**config.mk**
```make
export PLATFORM = ihp-sg13g2
export DESIGN_NAME = wish_bus_arb_n
export DESIGN_NICKNAME = d
export VERILOG_FILES = /design/src/rtl/wish_bus_arb_n.sv
export SDC_FILE = /design/constraint.sdc
export NUM_CORES = 1
export LEC_CHECK = 0
export BUFFER_PORTS_ARGS = -buffer_cell sg13g2_buf_4
export CAP_MARGIN = 30
export CORE_MARGIN = 20
export CORE_UTILIZATION = 40
export CTS_CLUSTER_DIAMETER = 200
export DETAILED_ROUTE_END_ITERATION = 12
export PLACE_DENSITY = 0.83
export SLEW_MARGIN = 15
export SYNTH_ARGS = -nofsm -noshare
export SYNTH_HDL_FRONTEND = slang
export SYNTH_SLANG_ARGS = --single-unit
```
**constraint.sdc**
```tcl
create_clock -name clk -period 1.7 [get_ports clk]
set_input_delay 0.255 -clock clk [delete_from_list [all_inputs] [get_ports clk]]
set_output_delay 0.255 -clock clk [all_outputs]
set_load 0.01 [all_outputs]
```
**src/rtl/wish_bus_arb_n.sv**
```systemverilog
// rtl/wish_bus_arb_n.sv - N-master / M-slave Wishbone-style shared bus arbiter with decode and watchdog
module wish_bus_arb_n #(
    parameter int                  N_MST    = 2,
    parameter int                  N_SLV    = 3,
    parameter logic [32*N_SLV-1:0] SLV_BASE = {32'h0001_0100, 32'h0001_0000, 32'h0000_0000},
    parameter logic [32*N_SLV-1:0] SLV_MASK = {32'hFFFF_FF00, 32'hFFFF_FF00, 32'hFFFF_8000},
    parameter logic [15:0]         TIMEOUT  = 16'd256
) (
    input  logic                  clk,
    input  logic                  rst_n,
    input  logic [N_MST-1:0]      m_cyc,
    input  logic [N_MST-1:0]      m_we,
    input  logic [4*N_MST-1:0]    m_strb,
    input  logic [32*N_MST-1:0]   m_addr,
    input  logic [32*N_MST-1:0]   m_data_i,
    output logic [N_MST-1:0]      m_ack,
    output logic [N_MST-1:0]      m_err,
    output logic [32*N_MST-1:0]   m_data_o,
    output logic [N_SLV-1:0]      s_cyc,
    output logic                  s_we,
    output logic [3:0]            s_strb,
    output logic [31:0]           s_addr,
    output logic [31:0]           s_data_o,
    input  logic [N_SLV-1:0]      s_ack,
    input  logic [32*N_SLV-1:0]   s_data_i,
    output logic                  busy
);

    localparam int GW = (N_MST > 1) ? $clog2(N_MST) : 1;
    localparam int SW = (N_SLV > 1) ? $clog2(N_SLV) : 1;

    typedef enum logic [1:0] {
        ST_IDLE = 2'd0,
        ST_XFER = 2'd1,
        ST_DERR = 2'd2
    } state_t;

    state_t          state_q, state_d;
    logic [GW-1:0]   grant_q, grant_d;
    logic [GW-1:0]   last_grant_q, last_grant_d;
    logic [SW-1:0]   sel_q, sel_d;
    logic [15:0]     wdog_q, wdog_d;

    logic [GW-1:0]   pick_g;
    logic [31:0]     pick_addr;
    logic [SW:0]     dec_res;
    logic            g_cyc;
    logic            sel_ack;
    logic            wd_fire;

    // Round-robin: first requester after the previous winner, wrapping around.
    // Scanning from the farthest offset down lets the nearest requester overwrite the pick.
    function automatic logic [GW-1:0] rr_pick(input logic [N_MST-1:0] req, input logic [GW-1:0] last);
        logic [GW-1:0] pick;
        int            cand;
        pick = '0;
        for (int i = N_MST; i >= 1; i--) begin
            cand = (int'(last) + i) % N_MST;
            if (req[cand]) begin
                pick = cand[GW-1:0];
            end
        end
        return pick;
    endfunction

    // Address decode: returns {hit, index}; lowest slave index wins on overlapping windows.
    function automatic logic [SW:0] addr_decode(input logic [31:0] addr);
        logic          hit;
        logic [SW-1:0] idx;
        hit = 1'b0;
        idx = '0;
        for (int i = N_SLV - 1; i >= 0; i--) begin
            if ((addr & SLV_MASK[32*i +: 32]) == SLV_BASE[32*i +: 32]) begin
                hit = 1'b1;
                idx = i[SW-1:0];
            end
        end
        return {hit, idx};
    endfunction

    assign pick_g    = rr_pick(m_cyc, last_grant_q);
    assign pick_addr = m_addr[32*pick_g +: 32];
    assign dec_res   = addr_decode(pick_addr);
    assign g_cyc     = m_cyc[grant_q];
    assign sel_ack   = s_ack[sel_q];
    assign wd_fire   = (TIMEOUT != 16'd0) && (wdog_q == (TIMEOUT - 16'd1));

    // Next-state: grant and decode in IDLE, completion/abort/timeout in XFER, single error cycle in DERR.
    always_comb begin
        state_d      = state_q;
        grant_d      = grant_q;
        last_grant_d = last_grant_q;
        sel_d        = sel_q;
        wdog_d       = wdog_q;
        case (state_q)
            ST_IDLE: begin
                wdog_d = 16'd0;
                if (|m_cyc) begin
                    grant_d = pick_g;
                    if (dec_res[SW]) begin
                        sel_d   = dec_res[SW-1:0];
                        state_d = ST_XFER;
                    end else begin
                        state_d = ST_DERR;
                    end
                end
            end
            ST_XFER: begin
                wdog_d = wdog_q + 16'd1;
                if (!g_cyc || sel_ack || wd_fire) begin
                    state_d      = ST_IDLE;
                    last_grant_d = grant_q;
                end
            end
            ST_DERR: begin
                state_d      = ST_IDLE;
                last_grant_d = grant_q;
            end
            default: begin
                state_d = ST_IDLE;
            end
        endcase
    end

    // State registers with synchronous active-low reset.
    always_ff @(posedge clk) begin
        if (!rst_n) begin
            state_q      <= ST_IDLE;
            grant_q      <= '0;
            last_grant_q <= GW'(N_MST - 1);
            sel_q        <= '0;
            wdog_q       <= 16'd0;
        end else begin
            state_q      <= state_d;
            grant_q      <= grant_d;
            last_grant_q <= last_grant_d;
            sel_q        <= sel_d;
            wdog_q       <= wdog_d;
        end
    end

    // Bus routing: live master fields out, selected slave ack/data back; all zero outside XFER.
    always_comb begin
        m_ack    = '0;
        m_err    = '0;
        m_data_o = '0;
        s_cyc    = '0;
        s_we     = 1'b0;
        s_strb   = 4'd0;
        s_addr   = 32'd0;
        s_data_o = 32'd0;
        case (state_q)
            ST_XFER: begin
                s_we                      = m_we[grant_q];
                s_strb                    = m_strb[4*grant_q +: 4];
                s_addr                    = m_addr[32*grant_q +: 32];
                s_data_o                  = m_data_i[32*grant_q +: 32];
                m_data_o[32*grant_q +: 32] = s_data_i[32*sel_q +: 32];
                if (g_cyc) begin
                    s_cyc[sel_q]  = !(wd_fire && !sel_ack);
                    m_ack[grant_q] = sel_ack;
                    m_err[grant_q] = wd_fire && !sel_ack;
                end
            end
            ST_DERR: begin
                m_err[grant_q] = 1'b1;
            end
            default: begin
            end
        endcase
    end

    assign busy = (state_q != ST_IDLE);

endmodule

```
==> flow_metrics.tcl, run 1 <==
set metrics [dict create \
    yosysWarnings 1 \
    synthFlopType "dfrbpq_1" \
    fin_skew_ns 0.00459 \
    irDropWorstVdd_mv 3.25 \
    hpwl_mm 29.5 \
    finalMaxSlewViolations 0 \
    grt_pass1_vias 5483 \
    stdcell_area_um2 12100 \
    slowest_delay_ns 0.24 \
    cts_buffers 5 \
    post-route-min-period_ns 1.60 \
    hp-class "in2reg" \
    final_cells 1017 \
    synthCells 583 \
    endpoint_kind "output port" \
    hold_slack_ns 0.204 \
    status "finished, final reports clean" \
    die_x_um 164 \
    fanout_violations 0 \
    hold_viol 0 \
    synth_area_um2 6190 \
    setup_viol 0 \
    nNetsFinal 1258 \
    rr_worst_depth 7 \
    r2r_start "wdog_q[0]" \
    drtIter0Drc 344 \
    worstMarginPinSlew_ns 0.238 \
    route.detailed.drc 0 \
    required_ns 1.44 \
    clock_latency_ns 0.20 \
    cts_sinks 22 \
    place.port_buffers 381 \
    p_per_area_nw_per_um2 122 \
    rrSetupSlack_ns 0.41 \
    gp_congestion 0.672 \
    dpl.cell_count 1001 \
    grt_usage_pct 15.5 \
    taps 0 \
    crit_fanout 8 \
    core.rowCount 32 \
    cellLeakagePower_nw 303 \
    arrival_ns 1.35 \
    post-route-period-util_pct 94.3 \
    start_util_pct 41.3 \
    io_pins 382 \
    grt_pass1_wl_mm 45.2 \
    drtPass1Iterations 4 \
    antenna_cells 0 \
    clk_pin_slew_ns 0.05 \
    ant_nets 0 \
    wire_per_inst_um 32.0 \
    fp.dieH_um 164 \
    cts_tree "done" \
    cpMaxStageDelayCell "dfrbpq_1" \
    crit_path_start_kind "register" \
    die_area_um2 27000 \
    grt_overflow 0 \
    htree_num_levels 2 \
    vias 5791 \
    yosysUniqueCellTypes 32 \
    postCtsHoldBufs 0 \
    via_per_inst 5.69 \
    whs_endpoint "last_grant_q" \
    cts_root_buffer "buf_4" \
    path_class "reg2out" \
    synth-seq-cells 22 \
    routed_wl_mm 32.6 \
    worstHoldPathCells 2 \
    grt_antenna_before_repair 0 \
    grt_max_degree 9 \
    place_area_um2 11900 \
    synth-seq-area-share_pct 17.4 \
    area_growth_pct 95.3 \
    coreArea_um2 15000 \
    timing.rr.end "wdog_q[15]" \
    hold_start "rst_n" \
    syn_avg_cell_area_um2 10.6 \
    fmax_mhz 624 \
    drive_above_1_share_pct 40.4 \
    maxCapViolCount 0 \
    crit_chain "inv_1 -> nor2_2 -> nand2_2 -> buf_1 -> nor2_1 -> buf_4" \
    clock_path_buffers 2 \
    relSlewSlack_pct 90.5 \
]
## power breakdown
group	internal, mW	switching, mW
clock	0.112	0.122
combinational	0.341	0.194
sequential	0.702	0.00400
total	1.15	0.320
## worst max path at each step
stage | slack, ns | to | from | cells past startpoint
floorplan | 0.49 | m_err[0] | sel_q[0] | 6
global placement | 0.26 | m_err[1] | wdog_q[0] | 6
detailed placement | 0.24 | m_err[1] | wdog_q[0] | 6
CTS | 0.005 | m_err[1] | wdog_q[0] | 6
global route | -0.009 | m_data_o[9] | state_q[0] | 6
finish | 0.1 | m_data_o[9] | state_q[0] | 6
## Yosys cell counts (5+ instances only)
master / instances / area (µm²)
nand2_1: 154 / 1120
buf_1: 34 / 247
a22oi_1: 39 / 423
nand3_1: 11 / 99.8
a21oi_1: 93 / 844
buf_2: 13 / 118
nor3_1: 14 / 127
nand4_1: 5 / 54.4
dfrbpq_1: 22 / 1080
mux2_1: 35 / 635
a21o_1: 9 / 114
nor2_1: 88 / 639
inv_1: 13 / 70.8
o21ai_1: 9 / 81.6
nor4_1: 10 / 109
## per-layer routing
layer	GRT usage [%]	routed length (µm)	part of all wire [%]
Metal4	0.784	1490	4.6
Metal5	0	3	0.0092
Metal3	25.2	15900	49
Metal2	37.3	15100	46
## final cells by class
| cell class | count | area (µm²) |
|---|---|---|
| repair buffers | 459 | 6120 |
| multi-input cells | 494 | 4570 |
| fillers | 677 | 2890 |
| clock inverters | 2 | 10.9 |
| clock buffers | 5 | 72.6 |
| flip-flops and latches | 22 | 1080 |
| inverters | 13 | 70.8 |
| tie cells | 22 | 160 |
## placed cells by master, fill, tap and decap left out, drive strengths merged, types with 2 or more instances in the layout
cell type	n
a21o	9
a21oi	95
a22oi	39
and4	5
buf	464
dfrbpq	22
inv	15
mux2	35
nand2	154
nand2b	4
nand3	11
nand3b	2
nand4	5
nor2	90
nor2b	4
nor3	14
nor4	10
o21ai	9
or2	3
tiehi	22
## flip-flops by register name (all words and copies together) (netlist names)
register      cells
wdog_q           16
sel_q             2
state_q           2
grant_q           1
last_grant_q      1
## kinds of logic (layout without fill, tap and decap cells)
group | after synthesis | in the layout | synth area share, %
multiplexers | 35 | 35 | 10.3
flip-flops | 22 | 22 | 17.4
buffers and inverters | 66 | 479 | 8.74
AND/OR/NAND/NOR | 306 | 306 | 39.1
AO/OA/AOI/OAI | 153 | 153 | 24.3
other | 1 | 22 | 0.117
## metrics by stage
stage | setup slack, ns | TNS, ns | power (mW) | util (%)
floorplan | 0.494 | 0 | 0.881 | -
global route | -0.00864 | -0.00864 | 1.53 | 80.7
global placement | 0.264 | 0 | 1.22 | 79.5
detailed placement | 0.242 | 0 | 1.24 | 79.5
CTS | 0.00508 | 0 | 1.47 | 80.1
finish | 0.0972 | 0 | 1.47 | 80.7
## worst max-delay path: cells and delay by family, from the launching register on
kind	cells	cell delay (ns)
flip-flops	1	0.24
buffers and inverters	3	0.40
AND/OR/NAND/NOR	3	0.51
## repair_timing
item,4_1_cts,5_1_grt
setup buffers,0,9
endpoints found under the setup margin,0,72
gates resized for setup,0,14
Power figures use the tool's default switching activity.
==> inputs of run 2 (changes only) <==
--- a/config.mk
+++ b/config.mk
@@ -8,10 +8,10 @@
 export BUFFER_PORTS_ARGS = -buffer_cell sg13g2_buf_4
 export CAP_MARGIN = 30
 export CORE_MARGIN = 20
-export CORE_UTILIZATION = 40
+export CORE_UTILIZATION = 43
 export CTS_CLUSTER_DIAMETER = 200
 export DETAILED_ROUTE_END_ITERATION = 12
-export PLACE_DENSITY = 0.83
+export PLACE_DENSITY = 0.88
 export SLEW_MARGIN = 15
 export SYNTH_ARGS = -nofsm -noshare
 export SYNTH_HDL_FRONTEND = slang
==> constraint.sdc (replaced) <==
create_clock -name clk -period 2 [get_ports clk]
set_input_delay 0.3 -clock clk [delete_from_list [all_inputs] [get_ports clk]]
set_output_delay 0.3 -clock clk [all_outputs]
set_load 0.01 [all_outputs]
==> flow_metrics.tcl, run 2 (synthesized netlist as in run 1, its figures left out) <==
set metrics [dict create \
    postCtsHoldBufs 0 \
    io_pins 382 \
    largest_reg_flops 16 \
    crit_top_cell "nor2b_1" \
    crit_fanout 7 \
    nFillCells 553 \
    use_metal4_pct 0.494 \
    die_x_um 160 \
    top_register "wdog_q" \
    cp_top_family "simple AND/OR/NAND/NOR gates" \
    cellLeakagePower_nw 258 \
    relSlewSlack_pct 87.9 \
    place.port_buffers 381 \
    endpoint "s_cyc[2]" \
    ant_nets 0 \
    fanout_violations 0 \
    antenna_cells 0 \
    wire_per_inst_um 33.0 \
    multi_input_area_um2 4570 \
    taps 0 \
    finalMaxSlewViolations 0 \
    finalPower_mw 1.25 \
    route.detailed.drc 0 \
    vias 5913 \
    cts_buffers 5 \
    post-route-period-util_pct 95.1 \
    cpMaxStageDelayCell "nor2b_1" \
    status "finished, final reports clean" \
    fp.dieH_um 160 \
    crit_start "sel_q[1]" \
    nNetsFinal 1245 \
    final_cells 1004 \
    fmax_mhz 526 \
    clock_latency_ns 0.19 \
    reg.largest.list "wdog_q x16, sel_q x2, state_q x2" \
    path_buf_inv 1 \
    gp_congestion 0.709 \
    tns_ns 0 \
    r2r_start "wdog_q[0]" \
    htree_num_levels 2 \
    post-cts-setup-buffers 0 \
    coreArea_um2 14000 \
    clk_pin_slew_ns 0.04 \
    cts-resized-gates 0 \
    slowest_delay_ns 0.31 \
    grt_overflow 0 \
    p_per_area_nw_per_um2 105 \
    pwr-share-clk_pct 15.6 \
    crit_chain "nor2b_1 -> a22oi_1 -> nor2b_1 -> nand2b_1 -> nor3_1 -> buf_4" \
    sw_frac_of_total_pct 21.8 \
    use_metal2_pct 40.7 \
    fin_util_pct 85.4 \
    clock_path_buffers 2 \
    post-route-min-period_ns 1.90 \
    start_util_pct 44.2 \
    arrival_ns 1.60 \
    worstMarginPinSlew_ns 0.303 \
    final_common_cell "buf_4" \
    hold_viol 0 \
    fin_skew_ns 0.00587 \
    dp_slack_ns 0.333 \
    path_class "reg2out" \
    die_area_um2 25600 \
    via_per_inst 5.89 \
    endpoint_kind "output port" \
    intPower_mw 0.980 \
    setup_ws_ns 0.0974 \
    seqCellArea_um2 1080 \
    dpl.cell_count 997 \
    core.rowCount 31 \
    cp.depth 6 \
    hp-class "in2reg" \
    drive_above_1_share_pct 39.3 \
    use_metal3_pct 27.9 \
    cts_sinks 22 \
    cts_tree "done" \
    irDropWorstVdd_mv 2.40 \
    grt_pass1_vias 5624 \
    final_cell_mix "buf_4, nand2_1, a21oi_1" \
    grt_usage_pct 16.9 \
    seq_power_share_pct 47.9 \
    grt.busiest_layer "Metal2" \
    switchingPower_mw 0.273 \
    cts_root_buffer "buf_4" \
    grt_pass1_wl_mm 47.3 \
    area_growth_pct 93.2 \
    grt_antenna_before_repair 0 \
    grt_setup_unrepaired "false" \
    crit_path_start_kind "register" \
    setup_viol 0 \
    required_ns 1.70 \
    maxCapViolCount 0 \
    drtIter0Drc 374 \
    grt_max_degree 9 \
    timing.rr.end "wdog_q[15]" \
    rrSetupSlack_ns 0.52 \
    drtPass1Iterations 5 \
    p_comb_share_pct 36.5 \
    rr_worst_depth 7 \
    routed_wl_mm 33.1 \
    hpwl_mm 30.3 \
]
[run 2: cell types whose count changed in the layout (fill, tap and decap cells not counted)]
cell	before	now
nand2_2	2	0
nand2_1	152	154
and4_2	3	2
and4_1	2	3
buf_2	14	1
[run 2: per-stage QoR]
stage / hold WS (ns) / area, µm²
2_1_floorplan: 0.293 / 6340
3_3_place_gp: 0.315 / 11900
5_1_grt: 0.252 / 12000
4_1_cts: 0.256 / 12000
3_5_place_dp: 0.316 / 11900
6_report: 0.263 / 12000
[run 2: worst min-delay path by stage]
stage	start	to	slack (ns)	cells after the start
2_1_floorplan	wdog_q[3]	wdog_q[3]	0.29	2
3_3_place_gp	wdog_q[2]	wdog_q[2]	0.31	2
3_5_place_dp	wdog_q[3]	wdog_q[3]	0.32	2
4_1_cts	rst_n	last_grant_q	0.26	2
5_1_grt	rst_n	last_grant_q	0.25	2
6_report	rst_n	last_grant_q	0.26	2
[run 2: cell type report]
class	count	area share, %
inverters	13	0.592
repair buffers	446	50.2
clock inverters	2	0.0910
multi-input cells	494	38.2
tie cells	22	1.33
flip-flops and latches	22	9.01
clock buffers	5	0.607
[run 2: power groups by stage]
stage | logic (mW) | clock network, mW | registers (mW)
after floorplan | 0.144 | 0 | 0.606
after global placement | 0.431 | 0 | 0.608
after detailed placement | 0.449 | 0 | 0.608
after CTS | 0.450 | 0.199 | 0.600
after global routing | 0.488 | 0.218 | 0.600
final | 0.457 | 0.196 | 0.600
[run 2: per-layer routing]
metal	wire [µm]	vias to the layer above	part of all wire (%)
Metal4	1950	5	5.9
Metal2	15200	2748	46
Metal1	-	2837	-
Metal3	16000	323	48
Metal5	32	-	0.097
==> inputs of run 3 (changes only) <==
--- a/config.mk
+++ b/config.mk
@@ -12,6 +12,7 @@
 export CTS_CLUSTER_DIAMETER = 200
 export DETAILED_ROUTE_END_ITERATION = 12
 export PLACE_DENSITY = 0.88
+export REMOVE_ABC_BUFFERS = 1
 export SLEW_MARGIN = 15
 export SYNTH_ARGS = -nofsm -noshare
 export SYNTH_HDL_FRONTEND = slang
==> flow_metrics.tcl, run 3 (synthesized netlist as in run 1, its figures left out) <==
set metrics [dict create \
    status "finished, final reports clean" \
    arrival_ns 1.47 \
    hpwl_mm 28.9 \
    hp-class "in2reg" \
    p_per_area_nw_per_um2 105 \
    vias 5835 \
    pwr-share-clk_pct 15.6 \
    drtIter0Drc 424 \
    fp.dieH_um 160 \
    post-route-min-period_ns 1.77 \
    place.port_buffers 381 \
    grt_max_degree 9 \
    area_growth_pct 93.6 \
    finalMaxSlewViolations 0 \
    cts-resized-gates 0 \
    path_class "reg2out" \
    post-route-period-util_pct 88.7 \
    grt_overflow 0 \
    cellLeakagePower_nw 267 \
    fmax_mhz 564 \
    coreArea_um2 14000 \
    irDropWorstVdd_mv 2.94 \
    top_register "wdog_q" \
    clk_pin_slew_ns 0.04 \
    crit_fanout 8 \
    die_area_um2 25600 \
    cts_root_buffer "buf_4" \
    crit_start "state_q[0]" \
    gp_congestion 0.694 \
    clock_path_buffers 2 \
    ant_nets 0 \
    start_util_pct 44.2 \
    core.rowCount 31 \
    relSlewSlack_pct 89.5 \
    endpoint "m_data_o[41]" \
    io_pins 382 \
    intPower_mw 0.981 \
    crit_path_start_kind "register" \
    cts_sinks 22 \
    worstMarginPinSlew_ns 0.264 \
    cts_tree "done" \
    final_cell_mix "buf_4, nand2_1, a21oi_1" \
    grt_antenna_before_repair 0 \
    p_comb_share_pct 36.4 \
    nNetsFinal 1248 \
    antenna_cells 0 \
    nFillCells 510 \
    r2r_start "wdog_q[0]" \
    finalPower_mw 1.25 \
    route.detailed.drc 0 \
    timing.rr.end "wdog_q[15]" \
    sw_frac_of_total_pct 21.7 \
    drive_above_1_share_pct 39.2 \
    rrSetupSlack_ns 0.53 \
    endpoint_kind "output port" \
    dpl.cell_count 1000 \
    grt_pass1_wl_mm 45.4 \
    postCtsHoldBufs 0 \
    via_per_inst 5.79 \
    htree_num_levels 2 \
    largest_reg_flops 16 \
    hold_viol 0 \
    wire_per_inst_um 31.4 \
    fanout_violations 0 \
    rr_worst_depth 7 \
    taps 0 \
    drtPass1Iterations 4 \
    final_cells 1007 \
    grt_pass1_vias 5572 \
    grt_usage_pct 16.1 \
    setup_viol 0 \
    fin_util_pct 85.6 \
    hold_start "rst_n" \
    reg.largest.list "wdog_q x16, sel_q x2, state_q x2" \
    cpMaxStageDelayCell "nand2_1" \
    seq_power_share_pct 48.0 \
    grt_setup_unrepaired "false" \
    crit_chain "inv_1 -> nor2_2 -> nand2_1 -> buf_1 -> nor2_1 -> buf_4" \
    slowest_delay_ns 0.27 \
    die_x_um 160 \
    fin_skew_ns 0.00329 \
    routed_wl_mm 31.7 \
    switchingPower_mw 0.271 \
    post-cts-setup-buffers 0 \
    maxCapViolCount 0 \
    cts_buffers 5 \
    clock_latency_ns 0.19 \
    required_ns 1.70 \
    tns_ns 0 \
    final_common_cell "buf_4" \
]
[run 3: per-layer routing]
layer	wire [µm]	track usage, %	part of all wire (%)	up-vias
Metal3	15700	26.9	50	283
Metal1	-	-	-	2845
Metal2	13800	37.7	44	2703
Metal4	2100	1.22	6.6	4
Metal5	42	0	0.13	-
[run 3: final cells by class]
| class | count | area, µm² | share of cell area, % |
|---|---|---|---|
| Multi-Input combinational cell | 494 | 4570 | 38.1 |
| Sequential cell | 22 | 1080 | 8.99 |
| Clock buffer | 5 | 72.6 | 0.606 |
| Timing Repair Buffer | 449 | 6030 | 50.3 |
| Tie cell | 22 | 160 | 1.33 |
| Clock inverter | 2 | 10.9 | 0.0909 |
| Inverter | 13 | 70.8 | 0.591 |
[run 3: stage by stage]
stage	setup slack, ns	cell area [µm²]	hold WS (ns)
after global routing	0.103	12000	0.247
final	0.226	12000	0.260
after detailed placement	0.462	11900	0.321
after global placement	0.502	11900	0.313
after floorplan	-1.02	5870	0.293
after CTS	0.250	12000	0.253
[run 3: how the worst min path moves through the flow]
stage,to,slack (ns),cells after the start
after floorplan,wdog_q[3],0.29,2
after global placement,wdog_q[2],0.31,2
after detailed placement,wdog_q[3],0.32,2
after CTS,last_grant_q,0.25,2
after global routing,last_grant_q,0.25,2
final,last_grant_q,0.26,2
[run 3: worst max-delay path: cells and delay by family (launching register included)]
kind | cells | cell delay, ns
buf+inv | 3 | 0.49
flops | 1 | 0.24
simple gates | 3 | 0.56
[run 3: power by group through the flow]
stage / logic, mW / registers, mW / clock network (mW)
floorplan: 0.124 / 0.619 / 0
global placement: 0.433 / 0.609 / 0
detailed placement: 0.448 / 0.609 / 0
CTS: 0.449 / 0.601 / 0.199
global route: 0.487 / 0.601 / 0.218
finish: 0.456 / 0.602 / 0.195
